--- src/rtl/fifo_status_monitor_pkg.sv ---
// fifo_status_monitor_pkg: shared defaults, threshold layout, class map and pause-state encodings
package fifo_status_monitor_pkg;
   localparam int DEPTH_DEF = 8;
   localparam int CW_DEF = 4;
   localparam int NFIFO = 5;
   localparam int NCLS = 3;
   localparam logic [3:0] THR_LO_RST = 4'd1;
   // one-hot so each state is a single flop bit
   typedef enum logic [1:0] {FLOW = 2'b01, PAUSE = 2'b10} pause_state_e;
   // matches the UMF/UVC/UD byte layout: [7:4] high, [3:0] low
   typedef struct packed {
      logic [3:0] hi;
      logic [3:0] lo;
   } thr_t;
   // FIFO0 = UMF (0), FIFO1-2 = UVC (1), FIFO3-4 = UD (2)
   function automatic int fifo_class(input int i);
      return i == 0 ? 0 : i < 3 ? 1 : 2;
   endfunction
   function automatic thr_t thr_rst(input int depth);
      return '{hi: 4'(depth - 2), lo: THR_LO_RST};
   endfunction
endpackage

--- src/rtl/fifo_status_monitor_if.sv ---
// fifo_status_monitor_if: threshold load, push/pop strobes and status vectors of the FIFO monitor
//   master: drives thr_load/UMF/UVC/UD/push/pop/err_clr, observes status
//   slave : the monitor, drives FIFO_EMPTY/FIFO_ERROR/ovf/udf/flags/pause/cfg_err
interface fifo_status_monitor_if;
   logic       thr_load;
   logic [7:0] UMF;
   logic [7:0] UVC;
   logic [7:0] UD;
   logic [4:0] push;
   logic [4:0] pop;
   logic       err_clr;
   logic [4:0] FIFO_EMPTY;
   logic [4:0] FIFO_ERROR;
   logic [4:0] fifo_ovf;
   logic [4:0] fifo_udf;
   logic [4:0] almost_full;
   logic [4:0] almost_empty;
   logic [4:0] pause;
   logic       pause_any;
   logic       cfg_err;
   modport master (
      output thr_load, UMF, UVC, UD, push, pop, err_clr,
      input  FIFO_EMPTY, FIFO_ERROR, fifo_ovf, fifo_udf, almost_full, almost_empty, pause, pause_any, cfg_err
   );
   modport slave (
      input  thr_load, UMF, UVC, UD, push, pop, err_clr,
      output FIFO_EMPTY, FIFO_ERROR, fifo_ovf, fifo_udf, almost_full, almost_empty, pause, pause_any, cfg_err
   );
endinterface

--- src/rtl/fifo_occ_tracker.sv ---
// fifo_occ_tracker: one FIFO's saturating occupancy counter, sticky ovf/udf, pause FSM and flags
//   in : clk, reset, push, pop, err_clr, lo/hi thresholds
//   out: empty, ovf, udf, af (almost full), ae (almost empty), pause
module fifo_occ_tracker
   import fifo_status_monitor_pkg::*;
#(
   parameter int DEPTH = DEPTH_DEF,
   parameter int CW = CW_DEF
) (
   input  logic       clk,
   input  logic       reset,
   input  logic       push,
   input  logic       pop,
   input  logic       err_clr,
   input  logic [3:0] lo,
   input  logic [3:0] hi,
   output logic       empty,
   output logic       ovf,
   output logic       udf,
   output logic       af,
   output logic       ae,
   output logic       pause
);
   logic [CW-1:0] cnt;
   logic [CW-1:0] nxt;
   logic          full;
   logic          zero;
   logic          ge_hi;
   logic          le_lo;
   pause_state_e  st;
   assign full = cnt == CW'(DEPTH);
   assign zero = cnt == '0;
   // push+pop at empty: the pop is illegal but the push still lands
   always_comb begin
      nxt = (push && pop) ? (zero ? CW'(1) : cnt)
          : push ? (full ? cnt : cnt + 1'b1)
          : pop ? (zero ? cnt : cnt - 1'b1)
          : cnt;
      ge_hi = 32'(nxt) >= 32'(hi);
      le_lo = 32'(nxt) <= 32'(lo);
   end
   always_ff @(posedge clk) begin
      if (reset) begin
         cnt   <= '0;
         ovf   <= 1'b0;
         udf   <= 1'b0;
         st    <= FLOW;
         empty <= 1'b1;
         af    <= 1'b0;
         ae    <= 1'b1;
      end else begin
         cnt   <= nxt;
         // a new event outranks a simultaneous clear
         ovf   <= (push & ~pop & full) | (ovf & ~err_clr);
         udf   <= (pop & zero) | (udf & ~err_clr);
         st    <= st == FLOW ? (ge_hi ? PAUSE : FLOW) : (le_lo ? FLOW : PAUSE);
         empty <= nxt == '0;
         af    <= ge_hi;
         ae    <= le_lo;
      end
   end
   assign pause = st == PAUSE;
endmodule

--- src/rtl/fifo_status_monitor.sv ---
// fifo_status_monitor: threshold registers with load validation, fan-out to five occupancy trackers
//   in : clk, reset (sync, active-high), bus (slave) carrying thresholds, strobes and err_clr
//   out: bus status vectors FIFO_EMPTY/FIFO_ERROR/fifo_ovf/fifo_udf/almost_*/pause/pause_any/cfg_err
module fifo_status_monitor
   import fifo_status_monitor_pkg::*;
#(
   parameter int DEPTH = DEPTH_DEF,
   parameter int CW = CW_DEF
) (
   input logic                 clk,
   input logic                 reset,
   fifo_status_monitor_if.slave bus
);
   thr_t            thr    [NCLS];
   thr_t            thr_in [NCLS];
   logic [NCLS-1:0] bad;
   logic            cfg_err_q;
   always_comb begin
      thr_in[0] = bus.UMF;
      thr_in[1] = bus.UVC;
      thr_in[2] = bus.UD;
      for (int c = 0; c < NCLS; c++) bad[c] = thr_in[c].lo >= thr_in[c].hi;
   end
   // each class is validated on its own; a bad class never blocks the good ones
   always_ff @(posedge clk) begin
      if (reset) begin
         for (int c = 0; c < NCLS; c++) thr[c] <= thr_rst(DEPTH);
         cfg_err_q <= 1'b0;
      end else begin
         for (int c = 0; c < NCLS; c++) if (bus.thr_load && !bad[c]) thr[c] <= thr_in[c];
         cfg_err_q <= bus.thr_load & |bad;
      end
   end
   for (genvar i = 0; i < NFIFO; i++) begin : g_trk
      localparam int C = fifo_class(i);
      fifo_occ_tracker #(.DEPTH(DEPTH), .CW(CW)) u_trk (
         .clk     (clk),
         .reset   (reset),
         .push    (bus.push[i]),
         .pop     (bus.pop[i]),
         .err_clr (bus.err_clr),
         .lo      (thr[C].lo),
         .hi      (thr[C].hi),
         .empty   (bus.FIFO_EMPTY[i]),
         .ovf     (bus.fifo_ovf[i]),
         .udf     (bus.fifo_udf[i]),
         .af      (bus.almost_full[i]),
         .ae      (bus.almost_empty[i]),
         .pause   (bus.pause[i])
      );
   end
   // pure functions of flops, so they stay aligned with their source bits
   assign bus.FIFO_ERROR = bus.fifo_ovf | bus.fifo_udf;
   assign bus.pause_any  = |bus.pause;
   assign bus.cfg_err    = cfg_err_q;
endmodule
--- src/flat_wrapper.sv ---
// flat-port wrapper written by rule: the top's interface ports become plain ports
module fifo_status_monitor_flat import fifo_status_monitor_pkg::*;
#(
   parameter int DEPTH = DEPTH_DEF,
   parameter int CW = CW_DEF
)
  (clk, reset, bus_thr_load, bus_UMF, bus_UVC, bus_UD, bus_push, bus_pop, bus_err_clr, bus_FIFO_EMPTY, bus_FIFO_ERROR, bus_fifo_ovf, bus_fifo_udf, bus_almost_full, bus_almost_empty, bus_pause, bus_pause_any, bus_cfg_err);
  fifo_status_monitor_if bus_i ();
  input logic clk;
  input logic reset;
  input wire logic [$bits(bus_i.thr_load)-1:0] bus_thr_load;
  input wire logic [$bits(bus_i.UMF)-1:0] bus_UMF;
  input wire logic [$bits(bus_i.UVC)-1:0] bus_UVC;
  input wire logic [$bits(bus_i.UD)-1:0] bus_UD;
  input wire logic [$bits(bus_i.push)-1:0] bus_push;
  input wire logic [$bits(bus_i.pop)-1:0] bus_pop;
  input wire logic [$bits(bus_i.err_clr)-1:0] bus_err_clr;
  output wire logic [$bits(bus_i.FIFO_EMPTY)-1:0] bus_FIFO_EMPTY;
  output wire logic [$bits(bus_i.FIFO_ERROR)-1:0] bus_FIFO_ERROR;
  output wire logic [$bits(bus_i.fifo_ovf)-1:0] bus_fifo_ovf;
  output wire logic [$bits(bus_i.fifo_udf)-1:0] bus_fifo_udf;
  output wire logic [$bits(bus_i.almost_full)-1:0] bus_almost_full;
  output wire logic [$bits(bus_i.almost_empty)-1:0] bus_almost_empty;
  output wire logic [$bits(bus_i.pause)-1:0] bus_pause;
  output wire logic [$bits(bus_i.pause_any)-1:0] bus_pause_any;
  output wire logic [$bits(bus_i.cfg_err)-1:0] bus_cfg_err;
  assign bus_i.thr_load = bus_thr_load;
  assign bus_i.UMF = bus_UMF;
  assign bus_i.UVC = bus_UVC;
  assign bus_i.UD = bus_UD;
  assign bus_i.push = bus_push;
  assign bus_i.pop = bus_pop;
  assign bus_i.err_clr = bus_err_clr;
  assign bus_FIFO_EMPTY = bus_i.FIFO_EMPTY;
  assign bus_FIFO_ERROR = bus_i.FIFO_ERROR;
  assign bus_fifo_ovf = bus_i.fifo_ovf;
  assign bus_fifo_udf = bus_i.fifo_udf;
  assign bus_almost_full = bus_i.almost_full;
  assign bus_almost_empty = bus_i.almost_empty;
  assign bus_pause = bus_i.pause;
  assign bus_pause_any = bus_i.pause_any;
  assign bus_cfg_err = bus_i.cfg_err;
  fifo_status_monitor #(.DEPTH(DEPTH), .CW(CW)) u_core (.clk(clk), .reset(reset), .bus(bus_i));
endmodule
--- config.mk ---
export PLATFORM = asap7
export DESIGN_NAME = fifo_status_monitor_flat
export DESIGN_NICKNAME = d
export VERILOG_FILES = /design/src/rtl/fifo_status_monitor_pkg.sv /design/src/rtl/fifo_status_monitor_if.sv /design/src/rtl/fifo_occ_tracker.sv /design/src/rtl/fifo_status_monitor.sv /design/src/flat_wrapper.sv
export SDC_FILE = /design/constraint.sdc
export NUM_CORES = 1
export LEC_CHECK = 0
export BUFFER_PORTS_ARGS = -buffer_cell BUFx2_ASAP7_75t_R
export CAP_MARGIN = 20
export CORE_MARGIN = 0.5
export CORE_UTILIZATION = 59
export CORNER = BC
export CTS_CLUSTER_DIAMETER = 50
export CTS_CLUSTER_SIZE = 12
export DETAILED_ROUTE_END_ITERATION = 8
export PLACE_DENSITY = 0.91
export SLEW_MARGIN = 10
export SYNTH_ARGS = -nofsm -noshare
export SYNTH_HDL_FRONTEND = slang
export SYNTH_SLANG_ARGS = --single-unit
--- constraint.sdc ---
# times in ps, capacitances in fF
create_clock -name clk -period 300 [get_ports clk]
set_clock_uncertainty 15 [all_clocks]
set_input_delay 60 -clock clk [delete_from_list [all_inputs] [get_ports clk]]
set_output_delay 60 -clock clk [all_outputs]
set_load 5 [all_outputs]
After elaboration in Yosys (flattened, before gate mapping)
Memories as Yosys holds them, arrays and structs flattened.
Cells that the tools add are included.
- register bits: 56
- memories kept: 1
- bits in writable memories: 24
- input bits: 38
- memory list (name ; words ; bits a word ; rd ports ; clocked after Yosys merged registers in ; write ports ; RTL line ; source):
    u_core.thr ; 3 ; 8 ; 3 ; 0 ; 3 ; fifo_status_monitor.sv:14 ; thr_t thr [NCLS];
- magnitude comparators: 13
- reduce and logical (&&, ||, !) cells: 23
- multiplexer cells: 59
- equal/unequal tests: 15
- bitwise operators: 46
- $add $sub $neg: 10
- operator list (operator ; count):
    4-bit 2-to-1 mux ; 30
    4-bit logical NOT ; 10
    4-bit >= comparator ; 8
    2-bit 2-to-1 mux ; 15
    1-bit AND ; 26
    8-bit 2-to-1 mux ; 3
    4-bit by 1-bit adder with 4-bit output, second input constant ; 5
    4-bit == test, second input constant ; 5
    4-bit less-or-equal comparator ; 5
    4-bit by 1-bit subtractor with 4-bit output, second input constant ; 5
    1-bit OR ; 13
    1-bit 2-to-1 mux ; 11
    2-bit by 1-bit == test with 1-bit output, second input constant ; 5
    2-bit == test, second input constant ; 5
    1-bit logical AND ; 8
    1-bit inverter ; 6
    5-bit OR ; 1
    5-bit OR reduction ; 1
    1-bit logical NOT ; 3
    3-bit OR reduction ; 1

Longest topological paths before layout
Gate-level depths: netlist of run 1.
- depth after elaboration: 8
- mapped depth: 8

Hierarchy
A second synthesis of run 1 with hierarchy kept.
- cells, all modules: 579
- area total of the unflattened synthesis: 72.011 sq um
- by module, submodules not included (module ; times used ; cells an instance ; seq. area each (sq um) ; area each (sq um)):
    fifo_occ_tracker ; 5 ; 85 ; 3.208 ; 10.570
    fifo_status_monitor ; 1 ; 154 ; 7.290 ; 19.158

Least setup slack after synthesis of run 1
No wires, ideal clock.
- kind: input-to-reg
- from: in bus_push[3]
- to: reg u_core.g_trk[3].u_trk.st[0]
- cell stages on the path: 8
- setup slack: 43.7 ps
- data arrival time: 225.9 ps
- data required time: 269.6 ps
- cells stage by stage: BUFx4f -> INVx2 -> AO31x2 -> AOI221x1 -> OA221x2 -> OR3x1 -> AO21x2 -> NAND2x1
- longest elaborated chain between the ends: 5
- elaborated cells between the ends (all ways): 8
- ends and longest elaborated chain (element ; RTL line ; source):
    from (decl) ; flat_wrapper.sv:15 ; input wire logic [$bits(bus_i.push)-1:0] bus_push;
    4-bit 2-to-1 mux or 1-bit logical AND (tied branches) ; fifo_occ_tracker.sv:36, fifo_occ_tracker.sv:35 ;
    4-bit 2-to-1 mux (*) ; fifo_occ_tracker.sv:35 ; nxt = (push && pop) ? (zero ? CW'(1) : cnt)
    4-bit less-or-equal comparator or 4-bit >= comparator (tied branches) ; fifo_occ_tracker.sv:40, fifo_occ_tracker.sv:39 ;
    2-bit 2-to-1 mux ; fifo_occ_tracker.sv:56 ; st <= st == FLOW ? (ge_hi ? PAUSE : FLOW) : (le_lo ? FLOW : PAUSE);
    2-bit 2-to-1 mux (*) ; fifo_occ_tracker.sv:56 ;
    to (signal assigned) ; fifo_occ_tracker.sv:56 ;
    to (decl) ; fifo_occ_tracker.sv:30 ; pause_state_e st;
Mark *: on every way between the ends. The rest lies on a longest branch, timed or not.
A chain may end at the register's enable or synchronous reset.

Worst setup path in the final report of run 1
- from: reg u_core.g_trk[3].u_trk.cnt[1]
- to: reg u_core.g_trk[3].u_trk.st[1]
- longest elaborated chain between the ends: 8
- elaborated cells between the ends (all ways): 15
- ends and longest elaborated chain (element ; RTL line ; source):
    from (decl) ; fifo_occ_tracker.sv:24 ; logic [CW-1:0] cnt;
    from (signal assigned) ; fifo_occ_tracker.sv:52 ; cnt <= nxt;
    4-bit by 1-bit subtractor with 4-bit output or 4-bit logical NOT (tied branches) ; fifo_occ_tracker.sv:37, fifo_occ_tracker.sv:32 ;
    4-bit 2-to-1 mux (2 in a row) ; fifo_occ_tracker.sv:37 ; : pop ? (zero ? cnt : cnt - 1'b1)
    4-bit 2-to-1 mux ; fifo_occ_tracker.sv:36 ; : push ? (full ? cnt : cnt + 1'b1)
    4-bit 2-to-1 mux (*) ; fifo_occ_tracker.sv:35 ;
    4-bit less-or-equal comparator or 4-bit >= comparator (tied branches) ; fifo_occ_tracker.sv:40, fifo_occ_tracker.sv:39 ;
    2-bit 2-to-1 mux ; fifo_occ_tracker.sv:56 ;
    2-bit 2-to-1 mux (*) ; fifo_occ_tracker.sv:56 ;
Marked as above.

==> report_table.html, run 1 <==
<table>
<tr><th>Metric</th><th>Value</th></tr>
<tr><th colspan="2">Setup path</th></tr>
<tr><td>Worst setup path category</td><td>register to register</td></tr>
<tr><td>Flop-to-flop setup slack</td><td>45 ps</td></tr>
<tr><td>Critical path buffers and inverters</td><td>0</td></tr>
<tr><td>Sequence of cells on the critical path</td><td>OR2x2 -&gt; OA31x2 -&gt; AOI221x1 -&gt; OA221x2 -&gt; OR3x1 -&gt; AO21x2 -&gt; AND2x4</td></tr>
<tr><td>Nature of the critical path startpoint</td><td>register</td></tr>
<tr><td>Data arrival time of the critical path</td><td>285 ps</td></tr>
<tr><td>Worst Setup End Kind</td><td>register</td></tr>
<tr><td>Crit-path slowest cell</td><td>DFFHQNx1_ASAP7_75t_R</td></tr>
<tr><td>Critical path's top delay family</td><td>compound AO/OA/AOI/OAI gates</td></tr>
<tr><td>Crit path required time</td><td>329 ps</td></tr>
<tr><td>Largest stage delay on the critical path</td><td>61 ps</td></tr>
<tr><td>CP Max Fanout</td><td>8</td></tr>
<tr><th colspan="2">Clocking</th></tr>
<tr><td>CTS buffer count</td><td>9</td></tr>
<tr><td>Clk slew on worst S/H paths</td><td>17 ps</td></tr>
<tr><td>Clk Latency, worst-skew pair</td><td>48 ps</td></tr>
<tr><td>CTS resizes</td><td>0</td></tr>
<tr><td>Hold buffers post-CTS</td><td>0</td></tr>
<tr><td>CTS H-tree depth</td><td>3</td></tr>
<tr><td>Clock tree from TritonCTS</td><td>built</td></tr>
<tr><td>Number of buffers between clock root and the deepest sink</td><td>2</td></tr>
<tr><td>Total setup buffers inserted after CTS</td><td>0</td></tr>
<tr><td>Library cell used as clock root buffer</td><td>BUFx4_ASAP7_75t_R</td></tr>
<tr><td>Clock net sink count</td><td>80</td></tr>
<tr><th colspan="2">Global route</th></tr>
<tr><td>Global routing usage on M2</td><td>23.95%</td></tr>
<tr><td>Wire length of the first global-routing pass</td><td>2168 um</td></tr>
<tr><td>Aggregate global routing overflow</td><td>0</td></tr>
<tr><td>M3 global-route usage</td><td>22.73%</td></tr>
<tr><td>Global-route usage over all layers</td><td>10.80%</td></tr>
<tr><td>GRT Max-Usage Layer</td><td>M2</td></tr>
<tr><td>Pin count of the biggest net entering global routing</td><td>43</td></tr>
<tr><td>M4 track demand over resource in global routing</td><td>2.160%</td></tr>
<tr><td>Vias in the first global route</td><td>5113</td></tr>
<tr><th colspan="2">Synth</th></tr>
<tr><td>Yosys synthesis warning count</td><td>1</td></tr>
<tr><td>Post-synthesis cell count</td><td>640</td></tr>
<tr><td>Post-synth net total</td><td>678</td></tr>
<tr><td>Post-Syn Area</td><td>77.26 um^2</td></tr>
<tr><td>Flops &amp; latches, synth</td><td>80</td></tr>
<tr><td>Asr flop ratio synth</td><td>0%</td></tr>
<tr><td>Average footprint of a synthesized cell</td><td>0.1207 um^2</td></tr>
<tr><td>Distinct cell type count of the synthesized netlist</td><td>44</td></tr>
<tr><td>Main flop type after synthesis</td><td>DFFHQNx1_ASAP7_75t_R</td></tr>
<tr><td>Sequential element share of the synthesized area</td><td>30.19%</td></tr>
<tr><th colspan="2">Pwr</th></tr>
<tr><td>Leakage</td><td>53.78 nW</td></tr>
<tr><td>Peak supply drop</td><td>3.396 mV</td></tr>
<tr><td>Overall power</td><td>0.0009397 W</td></tr>
<tr><td>Pwr dens</td><td>11470 nW/um^2</td></tr>
<tr><th colspan="2">Final layout</th></tr>
<tr><td>Net count, final</td><td>704</td></tr>
<tr><td>Area overhead of the layout relative to synthesis</td><td>6.002%</td></tr>
<tr><td>Final core occ</td><td>63.38%</td></tr>
<tr><td>Most common cell after layout, fill and taps aside</td><td>INVx1_ASAP7_75t_R</td></tr>
<tr><td>Fill cell count</td><td>686</td></tr>
<tr><td>Final std cells w/o fill</td><td>755</td></tr>
<tr><td>Antenna cells</td><td>0</td></tr>
<tr><td>Layout cell share with drive strength beyond 1</td><td>39.64%</td></tr>
<tr><td>Area used by multi-input combinational logic</td><td>44.37 um^2</td></tr>
<tr><td>Storage element area</td><td>23.33 um^2</td></tr>
<tr><td>Leading cell types in the layout, fill and taps excluded</td><td>INVx1_ASAP7_75t_R (82), BUFx2_ASAP7_75t_R (80), DFFHQNx1_ASAP7_75t_R (80)</td></tr>
<tr><th colspan="2">Place</th></tr>
<tr><td># placed instances</td><td>739</td></tr>
<tr><td>Final HPWL from detailed placement</td><td>1021 um</td></tr>
<tr><td>Count of port buffers added during placement</td><td>74</td></tr>
<tr><td>Routability-driven placement congestion ratio</td><td>0.5169</td></tr>
<tr><th colspan="2">Min path</th></tr>
<tr><td>Classification of the worst-slack hold path</td><td>input pin to register</td></tr>
<tr><th colspan="2">Timing</th></tr>
<tr><td>Unrepaired setup endpoints after global routing</td><td>false</td></tr>
<tr><td>Total negative setup slack</td><td>0 ps</td></tr>
<tr><td>Share of the cycle needed by the critical path after routing</td><td>85.15%</td></tr>
<tr><td>Pins over their slew limit</td><td>0</td></tr>
<tr><td>Worst-Margin Slew</td><td>111.5 ps</td></tr>
<tr><td>Final critical-path required period</td><td>255.4 ps</td></tr>
<tr><td>FMAX</td><td>3915 MHz</td></tr>
<tr><td>Fin Hold WS</td><td>9.910 ps</td></tr>
<tr><td>Setup violations, final</td><td>0</td></tr>
<tr><td>Max-slew headroom at the worst pin</td><td>65.15%</td></tr>
<tr><td>Final hold viol count</td><td>0</td></tr>
<tr><th colspan="2">Routing</th></tr>
<tr><td>Via-to-Cell Ratio</td><td>7.310</td></tr>
<tr><td>Remaining number of nets flagged by the antenna check after routing</td><td>0</td></tr>
<tr><td>Vias after detailed routing</td><td>5519</td></tr>
<tr><td>DRC errors left</td><td>0</td></tr>
<tr><td>Routed len/inst</td><td>1.756 um</td></tr>
<tr><td>Starting DRC count in detailed routing</td><td>142</td></tr>
<tr><td>Final wirelength</td><td>1326 um</td></tr>
<tr><td>Router iterations before antenna repair</td><td>4</td></tr>
<tr><th colspan="2">Die</th></tr>
<tr><td>Number of top-level design ports</td><td>75</td></tr>
<tr><td>Vertical extent of the die</td><td>12.44 um</td></tr>
<tr><td>Horizontal extent of the die</td><td>12.44 um</td></tr>
<tr><td>Effective utilization at floorplan</td><td>59.79%</td></tr>
<tr><td>Total die area</td><td>154.8 um^2</td></tr>
<tr><td>Placement Rows</td><td>42</td></tr>
<tr><td>Placeable core region</td><td>129.2 um^2</td></tr>
<tr><th colspan="2">Status</th></tr>
<tr><td>Result of the run</td><td>finished, final reports clean</td></tr>
<tr><th colspan="2">Flow run</th></tr>
<tr><td>Number of max-capacitance violations reported</td><td>0</td></tr>
</table>
==> synthesized netlist by cell type (all sizes together) (3+ instances only) <==
master | count | area (um^2)
XOR2 | 4 | 0.6415
AND3 | 30 | 2.639
AND2 | 40 | 3.674
NOR2 | 27 | 2.362
AND4 | 10 | 1.021
OA211 | 9 | 1.050
AOI22 | 8 | 1.166
AO21 | 22 | 1.939
NAND2 | 34 | 2.974
OR4 | 11 | 1.123
BUF | 67 | 5.380
AOI21 | 6 | 0.6998
AO221 | 8 | 1.181
OAI21 | 20 | 2.333
OR2 | 19 | 1.662
OA21 | 50 | 5.103
AND5 | 5 | 0.5832
NAND3 | 9 | 1.443
AO32 | 13 | 1.516
XNOR2 | 5 | 0.8019
OA31 | 6 | 1.312
INV | 92 | 4.184
OR3 | 20 | 1.750
AO31 | 8 | 1.866
AO22 | 9 | 1.181
AOI221 | 5 | 1.021
OAI22 | 3 | 0.4374
MAJ | 10 | 1.312
DFFHQN | 80 | 23.33
==> worst reg2reg max path: stages, from the launching register on <==
cell and delay (ps):
DFFHQNx1_ASAP7_75t_R 61, OR2x2_ASAP7_75t_R 28, OA31x2_ASAP7_75t_R 21, AOI221x1_ASAP7_75t_R 28, OA221x2_ASAP7_75t_R 45, OR3x1_ASAP7_75t_R 21, AO21x2_ASAP7_75t_R 21, AND2x4_ASAP7_75t_R 14
==> flip-flops by register name, indices dropped and copies added, names as in the netlist <==
signal	flops
u_core.thr	24
u_core.g_trk.u_trk.cnt	20
u_core.g_trk.u_trk.st	10
u_core.g_trk.u_trk.ae	5
u_core.g_trk.u_trk.af	5
u_core.g_trk.u_trk.empty	5
u_core.g_trk.u_trk.ovf	5
u_core.g_trk.u_trk.udf	5
u_core.bus.cfg_err	1
==> layer usage <==
| metal | wire length (um) | share of wire (%) | up-vias |
|---|---|---|---|
| M1 | - | - | 2227 |
| M2 | 501 | 38 | 2919 |
| M3 | 667 | 50 | 323 |
| M4 | 112 | 8.4 | 50 |
| M5 | 45 | 3.4 | 0 |
| M6 | 0 | 0 | 0 |
| M7 | 0 | 0 | - |
==> logic make-up (layout without fill, tap and decap cells) <==
logic type,after synthesis,in the layout,share of synthesized area [%]
simple gates,209,209,25.61
flops,80,80,30.19
buf+inv,159,190,12.38
xor+xnor,9,9,1.868
compound gates,173,173,28.25
fa+ha+maj,10,10,1.698
==> power breakdown <==
| group | switching (W) | total (W) | leakage [nW] | internal, W |
|---|---|---|---|---|
| clock | 0.000129 | 0.000234 | 1.03 | 0.000105 |
| combinational | 0.000127 | 0.000242 | 40.5 | 0.000115 |
| sequential | 0.0000244 | 0.000463 | 12.3 | 0.000439 |
| total | 0.000281 | 0.000940 | 53.8 | 0.000659 |
==> area by class of cell <==
class	count	area share, %
inverters	92	5.109
flip-flops and latches	80	28.48
multi-input cells	401	54.17
well taps	84	2.991
clock buffers	16	1.798
repair buffers	82	7.442
==> stage by stage <==
step	area [um^2]	worst slack, ps
2_1_floorplan	77.26	43.69
3_3_place_gp	80.42	29.32
3_5_place_dp	80.42	25.14
4_1_cts	81.90	44.06
5_1_grt	81.90	35.72
6_report	81.90	44.56
==> path summary, 6_finish.rpt <==
check,depth (start not counted),start,to
max reg2reg,7,u_core.g_trk[3].u_trk.cnt[1],u_core.g_trk[3].u_trk.st[1]
min reg2reg,1,u_core.thr[0][13],u_core.thr[0][13]
max,7,u_core.g_trk[3].u_trk.cnt[1],u_core.g_trk[3].u_trk.st[1]
min,3,bus_UVC[6],u_core.thr[0][14]
Note: power is estimated with default switching activity, not from simulation.
==> inputs of run 2 (changes only) <==
Settings changed: PLACE_DENSITY 0.91 to 0.92, SYNTH_HIERARCHICAL from default to 1, SYNTH_MINIMUM_KEEP_SIZE from default to 0.
==> report_table.html, run 2 <==
<table>
<tr><th>Metric</th><th>Value</th></tr>
<tr><th colspan="2">Clocking</th></tr>
<tr><td>CTS buffer count</td><td>9</td></tr>
<tr><td>Total setup buffers inserted after CTS</td><td>0</td></tr>
<tr><td>Clock net sink count</td><td>80</td></tr>
<tr><td>Number of buffers between clock root and the deepest sink</td><td>2</td></tr>
<tr><td>CTS H-tree depth</td><td>3</td></tr>
<tr><td>Clock tree from TritonCTS</td><td>built</td></tr>
<tr><td>Clk Latency, worst-skew pair</td><td>47 ps</td></tr>
<tr><td>CTS resizes</td><td>0</td></tr>
<tr><td>Library cell used as clock root buffer</td><td>BUFx4_ASAP7_75t_R</td></tr>
<tr><td>Hold buffers post-CTS</td><td>0</td></tr>
<tr><td>Clk slew on worst S/H paths</td><td>18 ps</td></tr>
<tr><th colspan="2">Timing</th></tr>
<tr><td>Final hold viol count</td><td>0</td></tr>
<tr><td>Unrepaired setup endpoints after global routing</td><td>false</td></tr>
<tr><td>Pins over their slew limit</td><td>0</td></tr>
<tr><td>Final critical-path required period</td><td>246.7 ps</td></tr>
<tr><td>Setup violations, final</td><td>0</td></tr>
<tr><td>Worst-Margin Slew</td><td>94.65 ps</td></tr>
<tr><td>Share of the cycle needed by the critical path after routing</td><td>82.23%</td></tr>
<tr><td>Worst-case setup margin in the final layout</td><td>53.32 ps</td></tr>
<tr><td>Max-slew headroom at the worst pin</td><td>70.42%</td></tr>
<tr><td>FMAX</td><td>4054 MHz</td></tr>
<tr><td>Total negative setup slack</td><td>0 ps</td></tr>
<tr><th colspan="2">Place</th></tr>
<tr><td>Count of port buffers added during placement</td><td>74</td></tr>
<tr><td>Final HPWL from detailed placement</td><td>1033 um</td></tr>
<tr><td>Routability-driven placement congestion ratio</td><td>0.5852</td></tr>
<tr><td>Pre-CTS setup slack</td><td>35.52 ps</td></tr>
<tr><th colspan="2">Global route</th></tr>
<tr><td>Vias in the first global route</td><td>5019</td></tr>
<tr><td>Pin count of the biggest net entering global routing</td><td>36</td></tr>
<tr><td>Aggregate global routing overflow</td><td>0</td></tr>
<tr><td>Global-route usage over all layers</td><td>11.14%</td></tr>
<tr><td>Wire length of the first global-routing pass</td><td>2169 um</td></tr>
<tr><th colspan="2">Synth</th></tr>
<tr><td>Cell type with the largest total area after synthesis</td><td>DFFHQNx1_ASAP7_75t_R</td></tr>
<tr><td>Asr flop ratio synth</td><td>0%</td></tr>
<tr><td>Most common library cells after synthesis</td><td>INVx1_ASAP7_75t_R (104), DFFHQNx1_ASAP7_75t_R (80), AND2x2_ASAP7_75t_R (41)</td></tr>
<tr><td>Top-count cell post-synth</td><td>INVx1_ASAP7_75t_R</td></tr>
<tr><td>Flops &amp; latches, synth</td><td>80</td></tr>
<tr><td>Average footprint of a synthesized cell</td><td>0.1244 um^2</td></tr>
<tr><td>Post-synthesis cell count</td><td>579</td></tr>
<tr><td>Cell types occupying the most area after synthesis</td><td>DFFHQNx1_ASAP7_75t_R (32%), INVx1_ASAP7_75t_R (6.3%), AND2x2_ASAP7_75t_R (5.0%), NOR2x1_ASAP7_75t_R (4.5%), OR2x2_ASAP7_75t_R (3.5%)</td></tr>
<tr><td>Main flop type after synthesis</td><td>DFFHQNx1_ASAP7_75t_R</td></tr>
<tr><td>Distinct cell type count of the synthesized netlist</td><td>44</td></tr>
<tr><td>Sequential element share of the synthesized area</td><td>32.40%</td></tr>
<tr><td>Yosys synthesis warning count</td><td>39</td></tr>
<tr><td>Post-Syn Area</td><td>72.01 um^2</td></tr>
<tr><td>Share of the synthesized area in the top cell type</td><td>32.40%</td></tr>
<tr><td>Post-synth net total</td><td>617</td></tr>
<tr><th colspan="2">Flow run</th></tr>
<tr><td>Number of max-capacitance violations reported</td><td>0</td></tr>
<tr><th colspan="2">Routing</th></tr>
<tr><td>Remaining number of nets flagged by the antenna check after routing</td><td>0</td></tr>
<tr><td>Starting DRC count in detailed routing</td><td>220</td></tr>
<tr><td>Router iterations before antenna repair</td><td>4</td></tr>
<tr><td>Routed len/inst</td><td>1.817 um</td></tr>
<tr><td>DRC errors left</td><td>0</td></tr>
<tr><td>Wire length on M2</td><td>472 um</td></tr>
<tr><td>Routed wl M4</td><td>161 um</td></tr>
<tr><td>Via-to-Cell Ratio</td><td>7.489</td></tr>
<tr><td>Vias after detailed routing</td><td>5452</td></tr>
<tr><td>M3 wire len</td><td>655 um</td></tr>
<tr><td>Final wirelength</td><td>1323 um</td></tr>
<tr><td>Highest routed layer</td><td>M5</td></tr>
<tr><th colspan="2">Setup path</th></tr>
<tr><td>Worst setup path category</td><td>register to register</td></tr>
<tr><td>CP Max Fanout</td><td>8</td></tr>
<tr><td>Crit path required time</td><td>321 ps</td></tr>
<tr><td>Nature of the critical path startpoint</td><td>register</td></tr>
<tr><td>Worst Setup End Kind</td><td>register</td></tr>
<tr><td>Data arrival time of the critical path</td><td>268 ps</td></tr>
<tr><th colspan="2">Die</th></tr>
<tr><td>Horizontal extent of the die</td><td>12.05 um</td></tr>
<tr><td>Placement Rows</td><td>40</td></tr>
<tr><td>Number of top-level design ports</td><td>75</td></tr>
<tr><td>Placeable core region</td><td>118.4 um^2</td></tr>
<tr><td>Effective utilization at floorplan</td><td>60.83%</td></tr>
<tr><td>Vertical extent of the die</td><td>12.05 um</td></tr>
<tr><td>Total die area</td><td>145.1 um^2</td></tr>
<tr><th colspan="2">Pwr</th></tr>
<tr><td>Leakage</td><td>51.69 nW</td></tr>
<tr><td>Pwr dens</td><td>12760 nW/um^2</td></tr>
<tr><td>Peak supply drop</td><td>7.162 mV</td></tr>
<tr><th colspan="2">Min path</th></tr>
<tr><td>Classification of the worst-slack hold path</td><td>input pin to register</td></tr>
<tr><th colspan="2">Final layout</th></tr>
<tr><td>Area overhead of the layout relative to synthesis</td><td>10.20%</td></tr>
<tr><td>Most flop-heavy register</td><td>u_core/thr</td></tr>
<tr><td>Largest register FFs</td><td>24</td></tr>
<tr><td>Layout cell share with drive strength beyond 1</td><td>39.66%</td></tr>
<tr><td>Leading cell types in the layout, fill and taps excluded</td><td>INVx1_ASAP7_75t_R (104), DFFHQNx1_ASAP7_75t_R (80), BUFx2_ASAP7_75t_R (74)</td></tr>
<tr><td>Antenna cells</td><td>0</td></tr>
<tr><td>Net count, final</td><td>682</td></tr>
<tr><td>Registers with the most flip-flops</td><td>u_core/thr x24, u_core/g_trk.u_trk/cnt x20, u_core/g_trk.u_trk/st x10</td></tr>
<tr><td>Most common cell after layout, fill and taps aside</td><td>INVx1_ASAP7_75t_R</td></tr>
<tr><th colspan="2">Status</th></tr>
<tr><td>Result of the run</td><td>finished, final reports clean</td></tr>
</table>
[run 2: cell types whose count changed after synthesis, sizes merged, moves of 11 or more]
cell | before | now
BUF | 67 | 22
NAND2 | 34 | 14
INV | 92 | 109
AND5 | 5 | 16
NOR2 | 27 | 42
OA21 | 50 | 16
[run 2: report_power, final]
part	internal, W	switching, W	total (W)
logic	0.000118	0.000130	0.000248
registers	0.000436	0.0000215	0.000458
clock network	0.000170	0.000137	0.000307
[run 2: logic make-up (layout without fill, tap and decap cells)]
group / Yosys count / count (layout) / synth area share (%)
AND/OR/NAND/NOR: 210 / 210 / 27.88
AO/OA/AOI/OAI: 145 / 145 / 26.42
buffers and inverters: 131 / 200 / 10.35
flip-flops: 80 / 80 / 32.40
XOR/XNOR: 12 / 12 / 2.774
adder cells (fa/ha/maj): 1 / 1 / 0.1822
[run 2: worst paths after layout]
kind / slack, ps / depth (start not counted) / to / from
max reg2reg: 53 / 7 / u_core/g_trk[1].u_trk/st[1] / u_core/g_trk[1].u_trk/cnt[0]
min: 12 / 3 / u_core/thr[0][8] / bus_UVC[0]
max: 53 / 7 / u_core/g_trk[1].u_trk/st[1] / u_core/g_trk[1].u_trk/cnt[0]
min reg2reg: 23 / 1 / u_core/thr[0][5] / u_core/thr[0][5]
[run 2: area by class of cell]
class | instances | area (um^2)
clock buffers | 15 | 2.056
fillers | 590 | 39.03
inverters | 109 | 4.841
multi-input cells | 368 | 41.23
flip-flops and latches | 80 | 23.33
well taps | 80 | 2.333
repair buffers | 76 | 5.570
[run 2: stage by stage]
stage	hold slack (ps)	util, %	area, um^2	instances	total power, W
final	11.52	67.03	79.36	728	0.001012
after global routing	9.241	67.03	79.36	728	0.001035
after CTS	10.79	67.03	79.36	728	0.001012
after detailed placement	22.27	65.30	77.30	713	0.0007183
after global placement	22.22	65.30	77.30	713	0.0007139
after floorplan	21.13	-	72.01	579	0.0006821
[run 2: routing by layer]
| metal | vias up | track usage (%) |
|---|---|---|
| M5 | 0 | 3.143 |
| M3 | 415 | 22.33 |
| M1 | 2147 | - |
| M4 | 64 | 3.916 |
| M7 | - | 0 |
| M6 | 0 | 0 |
| M2 | 2826 | 24.95 |
[run 2: critical path, stage by stage, from the launching register on]
cell and delay, ps:
DFFHQNx1_ASAP7_75t_R 61, NOR2x2_ASAP7_75t_R 19, AND3x1_ASAP7_75t_R 20, OR3x2_ASAP7_75t_R 32, AO21x1_ASAP7_75t_R 19, OA211x2_ASAP7_75t_R 27, AO221x1_ASAP7_75t_R 28, OAI22x1_ASAP7_75t_R 12
==> inputs of run 3 (changes only) <==
Settings changed: ABC_AREA from default to 1, CORE_UTILIZATION 59 to 61.
Clock period 300 ps to 240 ps, I/O delays scaled along.
==> report_table.html, run 3 <==
<table>
<tr><th>Metric</th><th>Value</th></tr>
<tr><th colspan="2">Global route</th></tr>
<tr><td>Pin count of the biggest net entering global routing</td><td>20</td></tr>
<tr><td>Wire length of the first global-routing pass</td><td>3338 um</td></tr>
<tr><td>Aggregate global routing overflow</td><td>0</td></tr>
<tr><td>Global-route usage over all layers</td><td>11.83%</td></tr>
<tr><td>Vias in the first global route</td><td>7729</td></tr>
<tr><th colspan="2">Routing</th></tr>
<tr><td>Vias after detailed routing</td><td>8035</td></tr>
<tr><td>Via-to-Cell Ratio</td><td>6.433</td></tr>
<tr><td>DRC errors left</td><td>0</td></tr>
<tr><td>Remaining number of nets flagged by the antenna check after routing</td><td>0</td></tr>
<tr><td>Starting DRC count in detailed routing</td><td>105</td></tr>
<tr><td>Routed wl M4</td><td>154 um</td></tr>
<tr><td>M3 wire len</td><td>1047 um</td></tr>
<tr><td>Routed len/inst</td><td>1.591 um</td></tr>
<tr><td>Final wirelength</td><td>1987 um</td></tr>
<tr><td>Router iterations before antenna repair</td><td>5</td></tr>
<tr><td>Wire length on M2</td><td>732 um</td></tr>
<tr><th colspan="2">Pwr</th></tr>
<tr><td>Peak supply drop</td><td>4.930 mV</td></tr>
<tr><td>Switching part of the total power</td><td>43.43%</td></tr>
<tr><td>Internal power component</td><td>0.001217 W</td></tr>
<tr><td>Clk pwr share</td><td>16.6%</td></tr>
<tr><td>Proportion of power drawn by combinational gates</td><td>52.9%</td></tr>
<tr><td>Sequential cell fraction of total power</td><td>30.5%</td></tr>
<tr><td>Pwr dens</td><td>17140 nW/um^2</td></tr>
<tr><td>Leakage</td><td>80.17 nW</td></tr>
<tr><td>Net switching component of the power</td><td>0.0009346 W</td></tr>
<tr><th colspan="2">Final layout</th></tr>
<tr><td>Most common cell after layout, fill and taps aside</td><td>INVx1_ASAP7_75t_R</td></tr>
<tr><td>Fill cell count</td><td>911</td></tr>
<tr><td>Leading cell types in the layout, fill and taps excluded</td><td>INVx1_ASAP7_75t_R (195), NAND2x1_ASAP7_75t_R (183), NOR2x1_ASAP7_75t_R (132)</td></tr>
<tr><td>Post-route cell area</td><td>125.5 um^2</td></tr>
<tr><td>Layout cell share with drive strength beyond 1</td><td>25.41%</td></tr>
<tr><td>Final core occ</td><td>67.80%</td></tr>
<tr><td>Most flop-heavy register</td><td>u_core/thr</td></tr>
<tr><td>Area overhead of the layout relative to synthesis</td><td>8.642%</td></tr>
<tr><td>Net count, final</td><td>1183</td></tr>
<tr><td>Antenna cells</td><td>0</td></tr>
<tr><td>Largest register FFs</td><td>24</td></tr>
<tr><td>Registers with the most flip-flops</td><td>u_core/thr x24, u_core/g_trk.u_trk/cnt x20, u_core/g_trk.u_trk/st x10</td></tr>
<tr><th colspan="2">Synth</th></tr>
<tr><td>Share of the synthesized area in the top cell type</td><td>20.19%</td></tr>
<tr><td>Post-Syn Area</td><td>115.6 um^2</td></tr>
<tr><td>Most common library cells after synthesis</td><td>INVx1_ASAP7_75t_R (195), NAND2x1_ASAP7_75t_R (183), NOR2x1_ASAP7_75t_R (132)</td></tr>
<tr><td>Cell types occupying the most area after synthesis</td><td>DFFHQNx1_ASAP7_75t_R (20%), NAND2x1_ASAP7_75t_R (14%), AOI21x1_ASAP7_75t_R (12%), NOR2x1_ASAP7_75t_R (10%), OAI21x1_ASAP7_75t_R (8.9%)</td></tr>
<tr><td>Top-count cell post-synth</td><td>INVx1_ASAP7_75t_R</td></tr>
<tr><td>Asr flop ratio synth</td><td>0%</td></tr>
<tr><td>Sequential element share of the synthesized area</td><td>20.19%</td></tr>
<tr><td>Flops &amp; latches, synth</td><td>80</td></tr>
<tr><td>Main flop type after synthesis</td><td>DFFHQNx1_ASAP7_75t_R</td></tr>
<tr><td>Distinct cell type count of the synthesized netlist</td><td>32</td></tr>
<tr><td>Yosys synthesis warning count</td><td>39</td></tr>
<tr><td>Average footprint of a synthesized cell</td><td>0.1119 um^2</td></tr>
<tr><td>Post-synth net total</td><td>1071</td></tr>
<tr><td>Post-synthesis cell count</td><td>1033</td></tr>
<tr><td>Cell type with the largest total area after synthesis</td><td>DFFHQNx1_ASAP7_75t_R</td></tr>
<tr><th colspan="2">Timing</th></tr>
<tr><td>Pins over their slew limit</td><td>0</td></tr>
<tr><td>Unrepaired setup endpoints after global routing</td><td>false</td></tr>
<tr><td>Max-slew headroom at the worst pin</td><td>72.73%</td></tr>
<tr><td>Worst-case setup margin in the final layout</td><td>8.751 ps</td></tr>
<tr><td>Total negative setup slack</td><td>0 ps</td></tr>
<tr><td>FMAX</td><td>4324 MHz</td></tr>
<tr><td>Final critical-path required period</td><td>231.2 ps</td></tr>
<tr><td>Fin Hold WS</td><td>2.955 ps</td></tr>
<tr><td>Final hold viol count</td><td>0</td></tr>
<tr><td>Setup violations, final</td><td>0</td></tr>
<tr><td>Worst-Margin Slew</td><td>87.27 ps</td></tr>
<tr><td>Share of the cycle needed by the critical path after routing</td><td>96.35%</td></tr>
<tr><th colspan="2">Setup path</th></tr>
<tr><td>Crit path required time</td><td>177 ps</td></tr>
<tr><td>Worst setup path category</td><td>register to primary output</td></tr>
<tr><td>Flop-to-flop setup slack</td><td>16 ps</td></tr>
<tr><td>End point of the critical path</td><td>bus_pause_any</td></tr>
<tr><td>End of the worst register-to-register path</td><td>u_core/g_trk[1].u_trk/st[0]</td></tr>
<tr><td>Data arrival time of the critical path</td><td>168 ps</td></tr>
<tr><td>Depth of the most critical reg-to-reg path</td><td>11</td></tr>
<tr><td>RR Startpoint</td><td>u_core/g_trk[1].u_trk/cnt[2]</td></tr>
<tr><td>Worst Setup End Kind</td><td>primary output</td></tr>
<tr><td>Nature of the critical path startpoint</td><td>register</td></tr>
<tr><td>Launch point of the critical path</td><td>u_core/g_trk[0].u_trk/st[1]</td></tr>
<tr><td>CP Max Fanout</td><td>2</td></tr>
<tr><th colspan="2">Die</th></tr>
<tr><td>Total die area</td><td>217.9 um^2</td></tr>
<tr><td>Effective utilization at floorplan</td><td>62.41%</td></tr>
<tr><td>Placement Rows</td><td>50</td></tr>
<tr><td>Horizontal extent of the die</td><td>14.76 um</td></tr>
<tr><td>Placeable core region</td><td>185.2 um^2</td></tr>
<tr><td>Vertical extent of the die</td><td>14.76 um</td></tr>
<tr><td>Number of top-level design ports</td><td>75</td></tr>
<tr><th colspan="2">Clocking</th></tr>
<tr><td>CTS H-tree depth</td><td>3</td></tr>
<tr><td>Clk Latency, worst-skew pair</td><td>48 ps</td></tr>
<tr><td>Library cell used as clock root buffer</td><td>BUFx4_ASAP7_75t_R</td></tr>
<tr><td>CTS buffer count</td><td>9</td></tr>
<tr><td>Clk slew on worst S/H paths</td><td>18 ps</td></tr>
<tr><td>Number of buffers between clock root and the deepest sink</td><td>2</td></tr>
<tr><td>Clock net sink count</td><td>80</td></tr>
<tr><td>Clock tree from TritonCTS</td><td>built</td></tr>
<tr><th colspan="2">Place</th></tr>
<tr><td>Pre-CTS setup slack</td><td>-0.5322 ps</td></tr>
<tr><td>Final HPWL from detailed placement</td><td>1666 um</td></tr>
<tr><td>Routability-driven placement congestion ratio</td><td>0.5591</td></tr>
<tr><td>Count of port buffers added during placement</td><td>74</td></tr>
<tr><td>Cell area after placement</td><td>123.3 um^2</td></tr>
<tr><th colspan="2">Flow run</th></tr>
<tr><td>Number of max-capacitance violations reported</td><td>0</td></tr>
<tr><th colspan="2">Min path</th></tr>
<tr><td>Start point of the worst hold path</td><td>bus_UVC[5]</td></tr>
<tr><td>Classification of the worst-slack hold path</td><td>input pin to register</td></tr>
<tr><th colspan="2">Status</th></tr>
<tr><td>Result of the run</td><td>finished, final reports clean</td></tr>
</table>
==> run 3: cell count changes after synthesis, moves of 15 or more <==
cell,before,now
NAND2x1_ASAP7_75t_R,14,183
AND2x2_ASAP7_75t_R,41,15
NOR2x2_ASAP7_75t_R,5,36
OAI21x1_ASAP7_75t_R,10,88
AO22x1_ASAP7_75t_R,16,0
AND5x1_ASAP7_75t_R,15,0
NAND2x2_ASAP7_75t_R,0,27
OR2x2_ASAP7_75t_R,29,10
INVx1_ASAP7_75t_R,104,195
AOI21x1_ASAP7_75t_R,5,116
NOR2x1_ASAP7_75t_R,37,132
==> run 3: area by class of cell <==
type	instances	area (um^2)	share of cell area, %
Clock inverter	1	0.07290	0.05807
Inverter	208	9.462	7.537
Tap cell	100	2.916	2.323
Multi-Input combinational cell	711	77.26	61.54
Sequential cell	80	23.33	18.58
Clock buffer	14	1.735	1.382
Timing Repair Buffer	135	10.77	8.582
==> run 3: worst max-delay path, cell delays in order, from the launching register on <==
cell	delay (ps)
DFFHQNx1_ASAP7_75t_R	37
INVx1_ASAP7_75t_R	9
AND2x2_ASAP7_75t_R	19
OR5x1_ASAP7_75t_R	34
BUFx3_ASAP7_75t_R	19
==> run 3: kinds of logic after synthesis <==
family | count (synthesis) | share of synthesized area [%]
compound gates | 239 | 24.06
simple gates | 445 | 38.97
flops | 80 | 20.19
buf+inv | 242 | 12.96
xor+xnor | 27 | 3.823
==> run 3: routing by layer <==
layer	vias to the layer above	share of wire (%)	track usage (%)
M1	3374	-	-
M2	4251	37	26.40
M3	356	53	25.68
M4	54	7.8	1.884
M5	0	2.6	2.993
M6	0	0	0
M7	-	0	0
==> run 3: power by group through the flow <==
stage | clock (W) | combinational [W] | sequential (W)
6_report | 0.000356 | 0.00114 | 0.000657
5_1_grt | 0.000374 | 0.00119 | 0.000660
4_1_cts | 0.000358 | 0.00114 | 0.000658
3_5_place_dp | 0 | 0.00113 | 0.000677
3_3_place_gp | 0 | 0.00112 | 0.000676
2_1_floorplan | 0 | 0.000997 | 0.000681
==> run 3: through the flow <==
step                total power, W  std cells
global route              0.002223       1249
global placement          0.001796       1228
floorplan                 0.001678       1033
CTS                       0.002153       1246
detailed placement        0.001810       1228
finish                    0.002152       1249
==> run 3: worst min-delay path by stage <==
stage | to | depth (start not counted)
floorplan | u_core/thr[0][0] | 3
global placement | u_core/thr[0][0] | 3
detailed placement | u_core/thr[0][0] | 3
CTS | u_core/thr[0][5] | 3
global route | u_core/thr[0][13] | 3
finish | u_core/thr[0][13] | 3
==> run 3: timing repair <==
action,CTS,global route
hold endpoints to repair,3,3
hold buffers,3,3
setup buffers,0,0
gates resized for setup,0,1
endpoints found under the setup margin,0,1
